$ cat src/rtl/serial_uart_pkg.sv
// Shared definitions for the serial UART transmitter/receiver pair:
// FSM state encoding and 8N1 frame constants.
package serial_uart_pkg;

    typedef enum logic [1:0] {
        IDLE  = 2'd0,
        START = 2'd1,
        DATA  = 2'd2,
        STOP  = 2'd3
    } uart_tx_state_t;

    localparam int   UART_DATA_BITS = 8;
    localparam logic UART_START_BIT = 1'b0;
    localparam logic UART_STOP_BIT  = 1'b1;

endpackage

$ cat src/rtl/serial_uart_fifo.sv
// Synchronous byte FIFO with registered occupancy count; pointers wrap
// naturally because DEPTH is a power of two.
module serial_uart_fifo
    import serial_uart_pkg::*;
#(
    parameter int DEPTH = 4,
    parameter int WIDTH = 8
) (
    input  logic                     i_clk,
    input  logic                     i_reset_n,
    input  logic                     i_push,
    input  logic [WIDTH-1:0]         i_data,
    input  logic                     i_pop,
    output logic [WIDTH-1:0]         o_data,
    output logic                     o_full,
    output logic                     o_empty,
    output logic [$clog2(DEPTH):0]   o_count
);

    localparam int AW = $clog2(DEPTH);
    localparam int CW = AW + 1;

    logic [WIDTH-1:0] r_mem [DEPTH];
    logic [AW-1:0]    r_wr_ptr;
    logic [AW-1:0]    r_rd_ptr;
    logic [CW-1:0]    r_count;
    logic             w_push;
    logic             w_pop;

    assign o_full  = (r_count == CW'(DEPTH));
    assign o_empty = (r_count == CW'(0));
    assign o_count = r_count;
    assign o_data  = r_mem[r_rd_ptr];
    assign w_push  = i_push && !o_full;
    assign w_pop   = i_pop && !o_empty;

    // Pointer and occupancy update; reset flushes the queue.
    always_ff @(posedge i_clk) begin
        if (!i_reset_n) begin
            r_wr_ptr <= AW'(0);
            r_rd_ptr <= AW'(0);
            r_count  <= CW'(0);
        end else begin
            if (w_push) begin
                r_wr_ptr <= r_wr_ptr + AW'(1);
            end
            if (w_pop) begin
                r_rd_ptr <= r_rd_ptr + AW'(1);
            end
            case ({w_push, w_pop})
                2'b10:   r_count <= r_count + CW'(1);
                2'b01:   r_count <= r_count - CW'(1);
                default: r_count <= r_count;
            endcase
        end
    end

    // Storage write; contents need no reset since the pointers gate reads.
    always_ff @(posedge i_clk) begin
        if (w_push) begin
            r_mem[r_wr_ptr] <= i_data;
        end
    end

endmodule

$ cat src/rtl/serial_uart_tx.sv
// 8N1 UART transmitter: FIFO-buffered byte input, clock-count bit divider,
// registered serial line that idles high. Frames chain with no idle gap.
module serial_uart_tx
    import serial_uart_pkg::*;
#(
    parameter int CLKS_PER_BIT = 1,
    parameter int FIFO_DEPTH   = 4
) (
    input  logic                          clk,
    input  logic                          reset,
    input  logic [7:0]                    data_in,
    input  logic                          data_valid,
    output logic                          data_ready,
    output logic                          serial_out,
    output logic                          busy,
    output logic [$clog2(FIFO_DEPTH):0]   fifo_count
);

    localparam int CNT_W = (CLKS_PER_BIT > 1) ? $clog2(CLKS_PER_BIT) : 1;
    localparam logic [CNT_W-1:0] CNT_LAST = CNT_W'(CLKS_PER_BIT - 1);

    uart_tx_state_t r_state;
    uart_tx_state_t w_state_nxt;
    logic [CNT_W-1:0] r_clk_cnt;
    logic [CNT_W-1:0] w_clk_cnt_nxt;
    logic [2:0]       r_bit_idx;
    logic [2:0]       w_bit_idx_nxt;
    logic [7:0]       r_shift;
    logic [7:0]       w_shift_nxt;
    logic             r_serial_out;
    logic             r_busy;
    logic             w_line_nxt;
    logic             w_bit_end;
    logic             w_pop;
    logic             w_push;
    logic [7:0]       w_fifo_data;
    logic             w_full;
    logic             w_empty;

    assign data_ready = !w_full && reset;
    assign w_push     = data_valid && data_ready;
    assign w_bit_end  = (r_clk_cnt == CNT_LAST);
    assign serial_out = r_serial_out;
    assign busy       = r_busy;

    serial_uart_fifo #(
        .DEPTH (FIFO_DEPTH),
        .WIDTH (8)
    ) u_fifo (
        .i_clk     (clk),
        .i_reset_n (reset),
        .i_push    (w_push),
        .i_data    (data_in),
        .i_pop     (w_pop),
        .o_data    (w_fifo_data),
        .o_full    (w_full),
        .o_empty   (w_empty),
        .o_count   (fifo_count)
    );

    // Next-state, divider, bit index and shift register update.
    always_comb begin
        w_state_nxt   = r_state;
        w_clk_cnt_nxt = r_clk_cnt;
        w_bit_idx_nxt = r_bit_idx;
        w_shift_nxt   = r_shift;
        w_pop         = 1'b0;
        case (r_state)
            IDLE: begin
                if (!w_empty) begin
                    w_pop         = 1'b1;
                    w_shift_nxt   = w_fifo_data;
                    w_clk_cnt_nxt = CNT_W'(0);
                    w_state_nxt   = START;
                end else begin
                    w_state_nxt   = IDLE;
                end
            end
            START: begin
                if (w_bit_end) begin
                    w_clk_cnt_nxt = CNT_W'(0);
                    w_bit_idx_nxt = 3'd0;
                    w_state_nxt   = DATA;
                end else begin
                    w_clk_cnt_nxt = r_clk_cnt + CNT_W'(1);
                end
            end
            DATA: begin
                if (w_bit_end) begin
                    w_clk_cnt_nxt = CNT_W'(0);
                    w_shift_nxt   = {1'b0, r_shift[7:1]};
                    if (r_bit_idx == 3'(UART_DATA_BITS - 1)) begin
                        w_bit_idx_nxt = 3'd0;
                        w_state_nxt   = STOP;
                    end else begin
                        w_bit_idx_nxt = r_bit_idx + 3'd1;
                    end
                end else begin
                    w_clk_cnt_nxt = r_clk_cnt + CNT_W'(1);
                end
            end
            STOP: begin
                if (w_bit_end) begin
                    w_clk_cnt_nxt = CNT_W'(0);
                    if (!w_empty) begin
                        w_pop       = 1'b1;
                        w_shift_nxt = w_fifo_data;
                        w_state_nxt = START;
                    end else begin
                        w_state_nxt = IDLE;
                    end
                end else begin
                    w_clk_cnt_nxt = r_clk_cnt + CNT_W'(1);
                end
            end
            default: begin
                w_state_nxt = IDLE;
            end
        endcase
    end

    // Line level is derived from the upcoming state so the output can be registered.
    always_comb begin
        w_line_nxt = UART_STOP_BIT;
        case (w_state_nxt)
            START:   w_line_nxt = UART_START_BIT;
            DATA:    w_line_nxt = w_shift_nxt[0];
            default: w_line_nxt = UART_STOP_BIT;
        endcase
    end

    // State and output registers; reset abandons any frame in flight.
    always_ff @(posedge clk) begin
        if (!reset) begin
            r_state      <= IDLE;
            r_clk_cnt    <= CNT_W'(0);
            r_bit_idx    <= 3'd0;
            r_shift      <= 8'd0;
            r_serial_out <= UART_STOP_BIT;
            r_busy       <= 1'b0;
        end else begin
            r_state      <= w_state_nxt;
            r_clk_cnt    <= w_clk_cnt_nxt;
            r_bit_idx    <= w_bit_idx_nxt;
            r_shift      <= w_shift_nxt;
            r_serial_out <= w_line_nxt;
            r_busy       <= (w_state_nxt != IDLE);
        end
    end

endmodule

$ cat config.mk
export PLATFORM = asap7
export DESIGN_NAME = serial_uart_tx
export DESIGN_NICKNAME = d
export VERILOG_FILES = /design/src/rtl/serial_uart_pkg.sv /design/src/rtl/serial_uart_fifo.sv /design/src/rtl/serial_uart_tx.sv
export SDC_FILE = /design/constraint.sdc
export NUM_CORES = 1
export LEC_CHECK = 0
export ABC_AREA = 1
export BUFFER_PORTS_ARGS = -buffer_cell BUFx2_ASAP7_75t_R
export CAP_MARGIN = 30
export CORE_ASPECT_RATIO = 1.4
export CORE_MARGIN = 1
export CORE_UTILIZATION = 35
export CORNER = BC
export CTS_BUF_LIST = BUFx8_ASAP7_75t_R BUFx16f_ASAP7_75t_R
export DETAILED_ROUTE_END_ITERATION = 10
export MAX_ROUTING_LAYER = M5
export PLACE_DENSITY_LB_ADDON = 0.08
export SYNTH_ARGS = -nofsm -noshare
export SYNTH_HDL_FRONTEND = slang
export SYNTH_SLANG_ARGS = --single-unit
$ cat constraint.sdc
# times in ps, capacitances in fF
create_clock -name clk -period 170 [get_ports clk]
set_clock_uncertainty 10 [all_clocks]
set_input_delay 0 -clock clk [delete_from_list [all_inputs] [get_ports clk]]
set_output_delay 0 -clock clk [all_outputs]
set_load 0.5 [all_outputs]
$ cat asap7_excerpts/config.mk
# Excerpt of asap7/config.mk
# A value set with ?= is a default, which the design's own settings replace.
export DONT_USE_CELLS          = *x1p*_ASAP7* *xp*_ASAP7*
export DONT_USE_CELLS          += SDF* ICG*
export MIN_ROUTING_LAYER       ?= M2
export MIN_CLK_ROUTING_LAYER   ?= M4
export MAX_ROUTING_LAYER       ?= M7
$ cat asap7_excerpts/tech.lef
# Excerpt of asap7/lef/asap7_tech_1x_201209.lef
LAYER M1
  TYPE ROUTING ;
  DIRECTION VERTICAL ;
  PITCH 0.036 ;
  WIDTH 0.018 ;
END M1
LAYER M2
  TYPE ROUTING ;
  DIRECTION HORIZONTAL ;
  WIDTH 0.018 ;
  PITCH 0.045 0.036 ;
END M2
LAYER M3
  TYPE ROUTING ;
  DIRECTION VERTICAL ;
  PITCH 0.036 ;
  WIDTH 0.018 ;
END M3
LAYER M4
  TYPE ROUTING ;
  DIRECTION HORIZONTAL ;
  PITCH 0.048 ;
  WIDTH 0.024 ;
END M4
LAYER M5
  TYPE ROUTING ;
  DIRECTION VERTICAL ;
  PITCH 0.048 ;
  WIDTH 0.024 ;
END M5
LAYER M6
  TYPE ROUTING ;
  DIRECTION HORIZONTAL ;
  PITCH 0.064 ;
  WIDTH 0.032 ;
END M6
LAYER M7
  TYPE ROUTING ;
  DIRECTION VERTICAL ;
  PITCH 0.064 ;
  WIDTH 0.032 ;
  TYPE ROUTING ;
  DIRECTION VERTICAL ;
END M7
# Excerpt of asap7/lef/asap7sc7p5t_28_R_1x_220121a.lef
SITE asap7sc7p5t
  CLASS CORE ;
  SIZE 0.054 BY 0.270 ;
END asap7sc7p5t
$ cat asap7_excerpts/setRC.tcl
# Excerpt of asap7/setRC.tcl
# Resistance in kohm and capacitance in fF, per um of wire. Final timing uses extracted values instead.
set_layer_rc -layer M2 -resistance 4.62311E-02 -capacitance 1.84542E-01
set_layer_rc -layer M3 -resistance 3.63251E-02 -capacitance 1.53955E-01
set_layer_rc -layer M4 -resistance 2.03083E-02 -capacitance 1.89434E-01
set_layer_rc -layer M5 -resistance 1.93005E-02 -capacitance 1.71593E-01
set_layer_rc -layer M6 -resistance 1.18619E-02 -capacitance 1.76146E-01
set_layer_rc -layer M7 -resistance 1.25311E-02 -capacitance 1.47030E-01
set_wire_rc -signal -resistance 3.23151E-02 -capacitance 1.73323E-01
set_wire_rc -clock -resistance 5.13971E-02 -capacitance 1.44549E-01
$ cat asap7_excerpts/cells.lib
/* An excerpt, not the whole library; the values are those that the flow read. It holds, for a
   selection of cell families, the type with the most total area after synthesis of run 1. Some
   cells of the worst setup path after synthesis of run 1 are included. Some of that path's arcs
   have their delay table, with only the index points near the path's slews and loads. Of an arc's
   conditions, only those that set its delay on the path are kept. All files have the units and
   conditions of the first. Everything else is left out. */
/* asap7/lib/NLDM/asap7sc7p5t_AO_RVT_FF_nldm_211120.lib.gz */
library (asap7sc7p5t_AO_RVT_FF_nldm_211120) {
  delay_model : table_lookup;
  capacitive_load_unit (1,ff);
  leakage_power_unit : "1pW";
  time_unit : "1ps";
  voltage_unit : "1V";
  nom_temperature : 0;
  nom_voltage : 0.77;
  operating_conditions (PVT_0P77V_0C) {
    process : 1;
    temperature : 0;
    voltage : 0.77;
  }
  lu_table_template (delay_template_7x7_x1) {
    variable_1 : input_net_transition;
    variable_2 : total_output_net_capacitance;
  }
  cell (AO21x1_ASAP7_75t_R) {
    area : 0.08748;
    leakage_power () {
      value : 82.0151;
    }
    pin (Y) {
      direction : output;
      function : "(A1 * A2) + (B)";
    }
    pin (A1) {
      direction : input;
      capacitance : 0.620008;
      rise_capacitance : 0.620008;
      fall_capacitance : 0.611597;
    }
    pin (A2) {
      direction : input;
      capacitance : 0.634173;
      rise_capacitance : 0.634173;
      fall_capacitance : 0.634001;
    }
    pin (B) {
      direction : input;
      capacitance : 0.634463;
      rise_capacitance : 0.626818;
      fall_capacitance : 0.634463;
    }
  }
  cell (AO21x2_ASAP7_75t_R) {
    area : 0.10206;
    pin (Y) {
      direction : output;
      function : "(A1 * A2) + (B)";
      timing () {
        related_pin : "B";
        timing_sense : positive_unate;
        timing_type : combinational;
        when : "(!A1 * A2)";
        cell_fall (delay_template_7x7_x1) {
          index_1 ("10, 20, 40");
          index_2 ("1.44, 2.88");
          values ( \
            "19.3055, 21.7976", \
            "21.5549, 24.0298", \
            "25.3365, 27.9075" \
          );
        }
      }
    }
    pin (A1) {
      direction : input;
      capacitance : 0.619635;
      rise_capacitance : 0.619635;
      fall_capacitance : 0.612907;
    }
    pin (A2) {
      direction : input;
      capacitance : 0.635558;
      rise_capacitance : 0.635482;
      fall_capacitance : 0.635558;
    }
    pin (B) {
      direction : input;
      capacitance : 0.635811;
      rise_capacitance : 0.628616;
      fall_capacitance : 0.635811;
    }
  }
}
/* asap7/lib/NLDM/asap7sc7p5t_INVBUF_RVT_FF_nldm_220122.lib.gz */
library (asap7sc7p5t_INVBUF_RVT_FF_nldm_211120) {
  lu_table_template (delay_template_7x7_x1) {
    variable_1 : input_net_transition;
    variable_2 : total_output_net_capacitance;
  }
  cell (BUFx12f_ASAP7_75t_R) {
    area : 0.26244;
    pin (Y) {
      direction : output;
      function : "A";
      timing () {
        related_pin : "A";
        timing_sense : positive_unate;
        timing_type : combinational;
        cell_rise (delay_template_7x7_x1) {
          index_1 ("10, 20");
          index_2 ("5.76, 11.52, 23.04");
          values ( \
            "13.2901, 15.1454, 18.3575", \
            "15.7783, 17.655, 20.8807" \
          );
        }
      }
    }
    pin (A) {
      direction : input;
      capacitance : 2.60175;
      rise_capacitance : 2.60175;
      fall_capacitance : 2.59691;
    }
  }
}
/* asap7/lib/NLDM/asap7sc7p5t_OA_RVT_FF_nldm_211120.lib.gz */
library (asap7sc7p5t_OA_RVT_FF_nldm_211120) {
  lu_table_template (delay_template_7x7_x1) {
    variable_1 : input_net_transition;
    variable_2 : total_output_net_capacitance;
  }
  cell (OAI21x1_ASAP7_75t_R) {
    area : 0.11664;
    pin (Y) {
      direction : output;
      function : "(!A1 * !A2) + (!B)";
      timing () {
        related_pin : "A2";
        timing_sense : negative_unate;
        timing_type : combinational;
        cell_fall (delay_template_7x7_x1) {
          index_1 ("10, 20, 40, 80");
          index_2 ("2.88, 5.76, 11.52");
          values ( \
            "11.5487, 17.3292, 28.7951", \
            "13.3661, 19.3591, 30.8321", \
            "16.1787, 22.8269, 34.9538", \
            "19.957, 28.0669, 41.8763" \
          );
        }
      }
    }
    pin (A1) {
      direction : input;
      capacitance : 1.23921;
      rise_capacitance : 1.23921;
      fall_capacitance : 1.22492;
    }
    pin (A2) {
      direction : input;
      capacitance : 1.07892;
      rise_capacitance : 1.07761;
      fall_capacitance : 1.07892;
    }
    pin (B) {
      direction : input;
      capacitance : 1.37889;
      rise_capacitance : 1.37827;
      fall_capacitance : 1.37889;
    }
  }
}
/* asap7/lib/NLDM/asap7sc7p5t_SIMPLE_RVT_FF_nldm_211120.lib.gz */
library (asap7sc7p5t_SIMPLE_RVT_FF_nldm_250407) {
  lu_table_template (delay_template_7x7) {
    variable_1 : input_net_transition;
    variable_2 : total_output_net_capacitance;
  }
  cell (NAND2x1_ASAP7_75t_R) {
    area : 0.08748;
    cell_leakage_power : 73.0228;
    leakage_power () {
      value : 73.0228;
    }
    pin (Y) {
      direction : output;
      function : "(!A) + (!B)";
    }
    pin (A) {
      direction : input;
      capacitance : 1.07898;
      rise_capacitance : 1.07898;
      fall_capacitance : 1.04531;
    }
    pin (B) {
      direction : input;
      capacitance : 1.08055;
      rise_capacitance : 1.07894;
      fall_capacitance : 1.08055;
    }
  }
  cell (NAND2x2_ASAP7_75t_R) {
    area : 0.1458;
    pin (Y) {
      direction : output;
      function : "(!A) + (!B)";
      timing () {
        related_pin : "A";
        timing_sense : negative_unate;
        timing_type : combinational;
        cell_rise (delay_template_7x7) {
          index_1 ("20, 40");
          index_2 ("1.44, 2.88");
          values ( \
            "12.2252, 14.6549", \
            "16.3774, 19.5022" \
          );
        }
      }
    }
    pin (A) {
      direction : input;
      capacitance : 2.09909;
      rise_capacitance : 2.09909;
      fall_capacitance : 2.03619;
    }
    pin (B) {
      direction : input;
      capacitance : 2.22176;
      rise_capacitance : 2.21795;
      fall_capacitance : 2.22176;
    }
  }
  cell (NOR2x1_ASAP7_75t_R) {
    area : 0.08748;
    cell_leakage_power : 45.8729;
    leakage_power () {
      value : 45.8729;
    }
    pin (Y) {
      direction : output;
      function : "(!A * !B)";
      timing () {
        related_pin : "B";
        timing_sense : negative_unate;
        timing_type : combinational;
        cell_fall (delay_template_7x7) {
          index_1 ("5, 10");
          index_2 ("0.72, 1.44");
          values ( \
            "5.76459, 7.58798", \
            "7.09374, 9.07232" \
          );
        }
      }
    }
    pin (A) {
      direction : input;
      capacitance : 1.08944;
      rise_capacitance : 1.05275;
      fall_capacitance : 1.08944;
    }
    pin (B) {
      direction : input;
      capacitance : 1.10419;
      rise_capacitance : 1.10419;
      fall_capacitance : 1.10223;
    }
  }
}
/* asap7/lib/NLDM/asap7sc7p5t_SEQ_RVT_FF_nldm_220123.lib */
library (asap7sc7p5t_SEQ_RVT_FF_nldm_220123) {
  lu_table_template (delay_template_7x7) {
    variable_1 : input_net_transition;
    variable_2 : total_output_net_capacitance;
  }
  cell (DFFHQNx1_ASAP7_75t_R) {
    area : 0.2916;
    leakage_power () {
      value : 150.698;
    }
    pin (QN) {
      direction : output;
      function : "IQN";
      timing () {
        related_pin : "CLK";
        timing_sense : non_unate;
        timing_type : rising_edge;
        cell_fall (delay_template_7x7) {
          index_1 ("5, 10");
          index_2 ("2.88, 5.76");
          values ( \
            "41.5655, 50.4255", \
            "43.095, 51.954" \
          );
        }
      }
    }
    pin (CLK) {
      direction : input;
      capacitance : 0.52201;
      rise_capacitance : 0.517449;
      fall_capacitance : 0.52201;
    }
    pin (D) {
      direction : input;
      capacitance : 0.62135;
      rise_capacitance : 0.62135;
      fall_capacitance : 0.619256;
    }
    ff (IQN,IQNN) {
      clocked_on : "CLK";
      next_state : "!D";
    }
  }
}
Use of the excerpt's cells after synthesis of run 1
Instances and area: DFFHQNx1 (count 56, area 16.330 µm²); AO21x1 (count 58, area 5.074 µm²); NOR2x1 (count 52, area 4.549 µm²); NAND2x1 (count 16, area 1.400 µm²); BUFx12f (count 4, area 1.050 µm²); AO21x2 (count 7, area 0.714 µm²); OAI21x1 (count 5, area 0.583 µm²); NAND2x2 (count 2, area 0.292 µm²); other types (15) (count 86, area 7.713 µm²); all cells (count 286, area 37.704 µm²).

Worst setup path after synthesis of run 1, arc by arc
Ideal clock, no wire load.

Path type: register to register. Clock arrival at the launching flip-flop: 0.0 ps.

Arcs: DFFHQNx1 (arc CLK to QN, edges rise to fall, input transition 0.0 ps, output load 5.61 fF, cell delay 48.4 ps); NAND2x2 (arc A to Y, edges fall to rise, input transition 37.5 ps, output load 2.87 fF, cell delay 18.9 ps); OAI21x1 (arc A2 to Y, edges rise to fall, input transition 20.8 ps, output load 2.91 fF, cell delay 13.5 ps); NOR2x2 (arc B to Y, edges fall to rise, input transition 18.9 ps, output load 8.03 fF, cell delay 19.2 ps); AND3x1 (arc A to Y, edges rise to rise, input transition 28.6 ps, output load 1.33 fF, cell delay 23.5 ps); BUFx6f (arc A to Y, edges rise to rise, input transition 13.1 ps, output load 10.33 fF, cell delay 17.5 ps); BUFx12f (arc A to Y, edges rise to rise, input transition 13.8 ps, output load 6.83 fF, cell delay 14.6 ps); NOR2x1 (arc B to Y, edges rise to fall, input transition 7.8 ps, output load 0.64 fF, cell delay 6.3 ps); AO21x2 (arc B to Y, edges fall to fall, input transition 10.6 ps, output load 0.62 fF, cell delay 18.0 ps).

Data arrival time: 180.0 ps. Required time: 153.0 ps. Slack: -27.0 ps.

==> results of run 1 <==
[power by group through the flow]
stage	logic [µW]	clock network [µW]	registers (µW)
final	1260	426	1030
after global routing	1310	443	1050
after CTS	1200	433	1020
after detailed placement	1150	0	1030
after global placement	1150	0	1030
after floorplan	937	0	1020
[placed cells by master, fill, tap and decap left out]
| cell | netlist | final |
|---|---|---|
| NAND3x1 | 1 | 1 |
| NOR2x1 | 52 | 35 |
| INVx1 | 22 | 19 |
| XNOR2x2 | 1 | 1 |
| OR2x2 | 8 | 8 |
| OA211x2 | 2 | 2 |
| NOR2x2 | 2 | 20 |
| NAND2x1 | 16 | 16 |
| AND3x1 | 8 | 5 |
| OA21x2 | 8 | 8 |
| AO21x2 | 7 | 7 |
| INVx5 | 0 | 1 |
| BUFx4f | 0 | 1 |
| OAI21x1 | 5 | 5 |
| BUFx3 | 0 | 17 |
| AND2x2 | 4 | 3 |
| BUFx6f | 4 | 9 |
| DFFHQNx1 | 56 | 55 |
| BUFx16f | 0 | 2 |
| AO22x1 | 1 | 1 |
| AO21x1 | 58 | 58 |
| AND3x4 | 0 | 3 |
| BUFx2 | 6 | 42 |
| NAND2x2 | 2 | 2 |
| AOI21x1 | 16 | 16 |
| BUFx8 | 0 | 5 |
| BUFx12f | 4 | 3 |
| INVx2 | 2 | 5 |
| DFFHQNx2 | 0 | 1 |
| AND2x4 | 0 | 1 |
| AOI221x1 | 1 | 1 |
[layout make-up]
type / instances / area [µm²] / area share
flip-flops and latches: 56 / 16.34 / 0.3388
multi-input cells: 193 / 19.77 / 0.4098
clock buffers: 7 / 1.516 / 0.03143
repair buffers: 72 / 6.765 / 0.1402
clock inverters: 1 / 0.1021 / 0.002115
well taps: 90 / 2.624 / 0.05440
inverters: 24 / 1.123 / 0.02327
[timing repair]
| action | CTS | global route |
|---|---|---|
| endpoints found under the hold margin | 43 | 0 |
| gates resized for setup | 12 | 25 |
| hold buffers | 26 | 0 |
| pin swaps | 22 | 10 |
| cloned | 2 | 3 |
| endpoints found under the setup margin | 45 | 51 |
| setup buffers | 2 | 2 |
[kinds of logic after synthesis]
family / count (synthesis)
flops: 56
buf+inv: 38
simple gates: 93
xor+xnor: 1
compound gates: 98
[worst min-delay path by stage]
stage               depth (start not counted)  startpoint                  to
floorplan                                   1  data_in[0]  u_fifo.r_mem[0][0]
global route                                5  data_in[7]  u_fifo.r_mem[1][7]
finish                                      5  data_in[1]  u_fifo.r_mem[0][1]
CTS                                         5  data_in[1]  u_fifo.r_mem[0][1]
global placement                            2  data_in[1]  u_fifo.r_mem[1][1]
detailed placement                          2  data_in[7]  u_fifo.r_mem[1][7]
[sequential cells by signal (all words and copies together), names as in the netlist, named ones only]
| signal | flops |
|---|---|
| busy | 1 |
| r_bit_idx | 3 |
| r_state | 2 |
| serial_out | 1 |
| u_fifo.r_wr_ptr | 2 |
| u_fifo.r_rd_ptr | 2 |
| u_fifo.r_mem | 32 |
| r_shift | 8 |
| u_fifo.o_count | 3 |
[routing by layer]
metal	global-route usage	share of wire
M3	0.1152	0.53
M6	-	0
M5	0.01823	0.021
M2	0.1217	0.40
M4	0.01404	0.047
M7	-	0
[through the flow]
step                utilization  setup TNS (ps)
detailed placement       0.3959          -451.4
global placement         0.3959          -401.8
finish                   0.4567          -317.1
global route             0.4567          -566.7
CTS                      0.4393          -297.7
floorplan                     -          -730.6
[critical path, cell delays in order, from the launching register on]
cell	delay, ps
DFFHQNx2	46
NAND2x2	12
OAI21x1	19
NOR2x2	19
AND3x4	29
BUFx12f	15
NOR2x1	8
AO21x1	12
==> impl_metrics.env, run 1 <==
export IMPL_outcome="complete, but fails checks"
export IMPL_failed_checks="setup timing"
export IMPL_clk_latency_ps=40
export IMPL_synthXorXnorAreaFrac=0.004254
export IMPL_holdWs_ps=0.2892
export IMPL_fin_crit_sh=1.066
export IMPL_async_reset_ff_frac=0
export IMPL_wl_per_cell_um=1.587
export IMPL_io_buffer_count=16
export IMPL_cp_required_ps=191
export IMPL_tritoncts="done"
export IMPL_setup_ws_ps=-11.20
export IMPL_cts_sinks=56
export IMPL_r2r_end="u_fifo.r_mem[1][2]"
export IMPL_synthAdderAreaFrac=0
export IMPL_vdd_drop_max_v=0.01212
export IMPL_yosys_top_cells_area="DFFHQNx1, AO21x1, NOR2x1, AOI21x1, NAND2x1"
export IMPL_clockBufferDepth=2
export IMPL_synthTopCellsByCount="AO21x1, DFFHQNx1, NOR2x1"
export IMPL_crit_path_end="u_fifo.r_mem[1][2]"
export IMPL_hpwl_um=440.7
export IMPL_rsz0062_at_grt="true"
export IMPL_power_uw=2716
export IMPL_syn_avg_cell_area_um2=0.1318
export IMPL_synth_compound_area_frac=0.2552
export IMPL_r2r_start="u_fifo.o_count[0]"
export IMPL_gp_congestion=0.5218
export IMPL_overflow=0
export IMPL_path_class="reg2reg"
export IMPL_setup_violations=48
export IMPL_worstPathMaxFanout=5
export IMPL_tightest_slew_ps=51.11
export IMPL_switching_share=0.3463
export IMPL_grt_pass1_wl_um=1075
export IMPL_ys_ff_latch=56
export IMPL_dr_wl_m4_um=33
export IMPL_fin_area_um2=48.25
export IMPL_fillers=552
export IMPL_wl_m3_um=375
export IMPL_placed_cells=400
export IMPL_max_cap_violations=0
export IMPL_synth_main_ff_cell="DFFHQNx1"
export IMPL_route_detailed_drc=0
export IMPL_pwr_share_clk=0.157
export IMPL_hold_violations=0
export IMPL_ys_types=23
export IMPL_nets=363
export IMPL_ctsHtreeMaxLevel=2
export IMPL_die_w_um=10.77
export IMPL_worstSetupEndpointType="flip-flop"
export IMPL_switching_power_uw=940.5
export IMPL_netlist_area_um2=37.70
export IMPL_yosysTopAreaCellShare=0.4331
export IMPL_yosys_area_top_type="DFFHQNx1"
export IMPL_yosys_area_share_simple=0.2239
export IMPL_synth_cells=286
export IMPL_grt_pass1_vias=2318
export IMPL_start_util=0.3569
export IMPL_power_leakage_uw=0.03076
export IMPL_crit_start="u_fifo.o_count[0]"
export IMPL_ff2ff_path_depth=7
export IMPL_drtIter0Drc=55
export IMPL_drtPass1Iterations=2
export IMPL_postSynthNetCount=297
export IMPL_area_growth_synth_to_final_pct=27.96
export IMPL_fmax_ghz=5.519
export IMPL_die_area_um2=153.8
export IMPL_rrSetupSlack_ps=-11
export IMPL_grt_max_degree=19
export IMPL_core_region_area_um2=105.6
export IMPL_finalWirelength_um=703
export IMPL_layoutNonFillerInstCount=443
export IMPL_synth_comb_area_leader="compound AO/OA/AOI/OAI gates"
export IMPL_cts_clk_slew_worst_paths_ps=17
export IMPL_cp_arrival_ps=202
export IMPL_numCtsBuffers=5
export IMPL_track_usage=0.07223
export IMPL_dpl_worst_slack_ps=-13.27
export IMPL_antenna_cells=0
export IMPL_ant_nets=0
export IMPL_startpoint_type="flip-flop"
export IMPL_rows=45
export IMPL_place_area_um2=41.82
export IMPL_viasPerCell=5.670
export IMPL_ys_seq_area_frac=0.4331
export IMPL_p_int_uw=1775
export IMPL_yosysMostFrequentCell="AO21x1"
export IMPL_die_h_um=14.28
export IMPL_hp_class="in2reg"
export IMPL_vias=2512
export IMPL_combPwrFrac=0.462
export IMPL_pwr_density_cell_nw_per_um2=56290
export IMPL_slew_headroom=0.8403
export IMPL_period_needed_ps=181.2
export IMPL_seqPwrFrac=0.381
export IMPL_slew_viol_final=0
export IMPL_drive_above_1_share=0.3994
export IMPL_wl_m2_um=278
export IMPL_clock_tree_root_cell="BUFx8"
export IMPL_ios=17
export IMPL_ys_warnings_count=1
Note: power is estimated with default switching activity, not from simulation.
==> run 2: changes to the inputs <==
--- a/config.mk
+++ b/config.mk
@@ -16,6 +16,7 @@
 export DETAILED_ROUTE_END_ITERATION = 10
 export MAX_ROUTING_LAYER = M5
 export PLACE_DENSITY_LB_ADDON = 0.08
+export SKIP_LAST_GASP = 1
 export SYNTH_ARGS = -nofsm -noshare
 export SYNTH_HDL_FRONTEND = slang
 export SYNTH_SLANG_ARGS = --single-unit
==> run 2 against run 1 <==
The run still ends with setup timing unresolved. Sequential power about the same. Clock-buffer cell count unchanged. Largest cell class unchanged. Cell count fell by 0.23%. Combinational power about the same.
==> impl_metrics.env, run 2 (synthesis gave the netlist of run 1 again) <==
export IMPL_outcome="complete, but fails checks"
export IMPL_fmax_ghz=5.560
export IMPL_switching_share=0.3449
export IMPL_switching_power_uw=927.2
export IMPL_grt_pass1_wl_um=1075
export IMPL_setup_violations=48
export IMPL_wl_per_cell_um=1.561
export IMPL_track_usage=0.07223
export IMPL_min_path_cells=5
export IMPL_finalWirelength_um=690
export IMPL_mostFrequentLayoutCells="AO21x1, DFFHQNx1, NOR2x1"
export IMPL_regMostFlops="u_fifo.r_mem"
export IMPL_gp_congestion=0.5218
export IMPL_io_buffer_count=16
export IMPL_nets=362
export IMPL_largest_reg_flops=32
export IMPL_failed_checks="setup timing"
export IMPL_tritoncts="done"
export IMPL_dr_wl_m4_um=33
export IMPL_worstSetupEndpointType="flip-flop"
export IMPL_reg_top3="u_fifo.r_mem (32), r_shift (8)"
export IMPL_numCtsBuffers=5
export IMPL_ios=17
export IMPL_final_common_cell="AO21x1"
export IMPL_vdd_drop_max_v=0.01210
export IMPL_ff2ff_path_depth=7
export IMPL_hp_class="in2reg"
export IMPL_die_w_um=10.77
export IMPL_cts_clk_slew_worst_paths_ps=17
export IMPL_final_util=0.4465
export IMPL_pwr_density_cell_nw_per_um2=56990
export IMPL_slew_headroom=0.8402
export IMPL_ctsHtreeMaxLevel=2
export IMPL_wl_m3_um=362
export IMPL_hpwl_um=440.7
export IMPL_min_to="u_fifo.r_mem[0][1]"
export IMPL_startpoint_type="flip-flop"
export IMPL_max_cap_violations=0
export IMPL_dpl_worst_slack_ps=-13.27
export IMPL_area_growth_synth_to_final_pct=25.10
export IMPL_cp_required_ps=197
export IMPL_cts_sinks=56
export IMPL_slew_viol_final=0
export IMPL_r2r_end="u_fifo.r_mem[1][3]"
export IMPL_overflow=0
export IMPL_rows=45
export IMPL_cp_arrival_ps=207
export IMPL_drtIter0Drc=46
export IMPL_drive_above_1_share=0.3750
export IMPL_worstPathMaxFanout=9
export IMPL_die_area_um2=153.8
export IMPL_seqPwrFrac=0.381
export IMPL_grt_max_degree=19
export IMPL_start_util=0.3569
export IMPL_wl_m2_um=279
export IMPL_path_class="reg2reg"
export IMPL_rrSetupSlack_ps=-10
export IMPL_setup_ws_ps=-9.861
export IMPL_combPwrFrac=0.461
export IMPL_vias=2509
export IMPL_antenna_cells=0
export IMPL_grt_pass1_vias=2318
export IMPL_viasPerCell=5.676
export IMPL_core_region_area_um2=105.6
export IMPL_route_detailed_drc=0
export IMPL_hp_start="data_in[1]"
export IMPL_drtPass1Iterations=3
export IMPL_tightest_slew_ps=51.13
export IMPL_r2r_start="u_fifo.o_count[1]"
export IMPL_power_leakage_uw=0.02942
export IMPL_die_h_um=14.28
export IMPL_ant_nets=0
export IMPL_fin_crit_sh=1.058
export IMPL_hold_violations=0
export IMPL_p_int_uw=1761
export IMPL_clockBufferDepth=2
export IMPL_clock_tree_root_cell="BUFx8"
export IMPL_period_needed_ps=179.9
export IMPL_pwr_share_clk=0.158
export IMPL_rsz0062_at_grt="true"
export IMPL_clk_latency_ps=39
-- run 2: area by class of cell --
type | count | area, µm²
inverters | 24 | 1.123
well taps | 90 | 2.624
clock inverters | 1 | 0.1021
multi-input cells | 193 | 19.10
clock buffers | 7 | 1.516
fillers | 557 | 58.47
flip-flops and latches | 56 | 16.34
repair buffers | 71 | 6.357
-- run 2: layer usage --
layer,GRT usage,up-vias,share of wire
M7,-,-,0
M1,-,1062,-
M6,-,0,0
M2,0.1217,1356,0.40
M4,0.01404,14,0.048
M3,0.1152,77,0.52
M5,0.01823,0,0.022
-- run 2: how the worst max path moves through the flow --
stage	from	endpoint	slack, ps	depth (start not counted)
global route	u_fifo.o_count[1]	u_fifo.r_mem[3][5]	-15	7
global placement	u_fifo.o_count[0]	u_fifo.o_count[0]	-11	8
CTS	u_fifo.o_count[1]	u_fifo.o_count[2]	-10	8
detailed placement	u_fifo.o_count[0]	u_fifo.o_count[2]	-13	9
floorplan	u_fifo.o_count[0]	u_fifo.r_mem[1][6]	-22	8
finish	u_fifo.o_count[1]	u_fifo.r_mem[1][3]	-10	7
-- run 2: power groups by stage --
stage               sequential, µW  combinational (µW)  clock [µW]
finish                        1020                1240         426
detailed placement            1030                1150           0
global route                  1040                1300         443
floorplan                     1020                 937           0
CTS                           1020                1200         433
global placement              1030                1150           0
-- run 2: critical path: stages (launching register included) --
cell and delay, ps:
DFFHQNx1 44, NAND2x2 18, OAI21x1 16, NOR2x2 15, AND3x2 26, BUFx6f 17, NOR2x1 9, AO21x1 16
-- run 2: stage by stage --
stage	hold slack, ps	cell area [µm²]	setup TNS, ps	power, µW	instances
6_report	0.4810	47.17	-298.4	2688	442
3_3_place_gp	8.275	41.82	-401.8	2182	400
4_1_cts	0.2572	46.41	-305.3	2655	438
3_5_place_dp	8.384	41.82	-451.4	2181	400
2_1_floorplan	-7.039	37.78	-730.6	1959	286
5_1_grt	1.436	47.17	-548.6	2778	442
-- run 2: repair_timing --
item / CTS / global route
hold buffers: 26 / 0
gates resized for setup: 12 / 11
hold endpoints to repair: 43 / 0
pin swaps: 21 / 8
endpoints found under the setup margin: 45 / 51
setup buffers: 2 / 2
cloned: 2 / 2
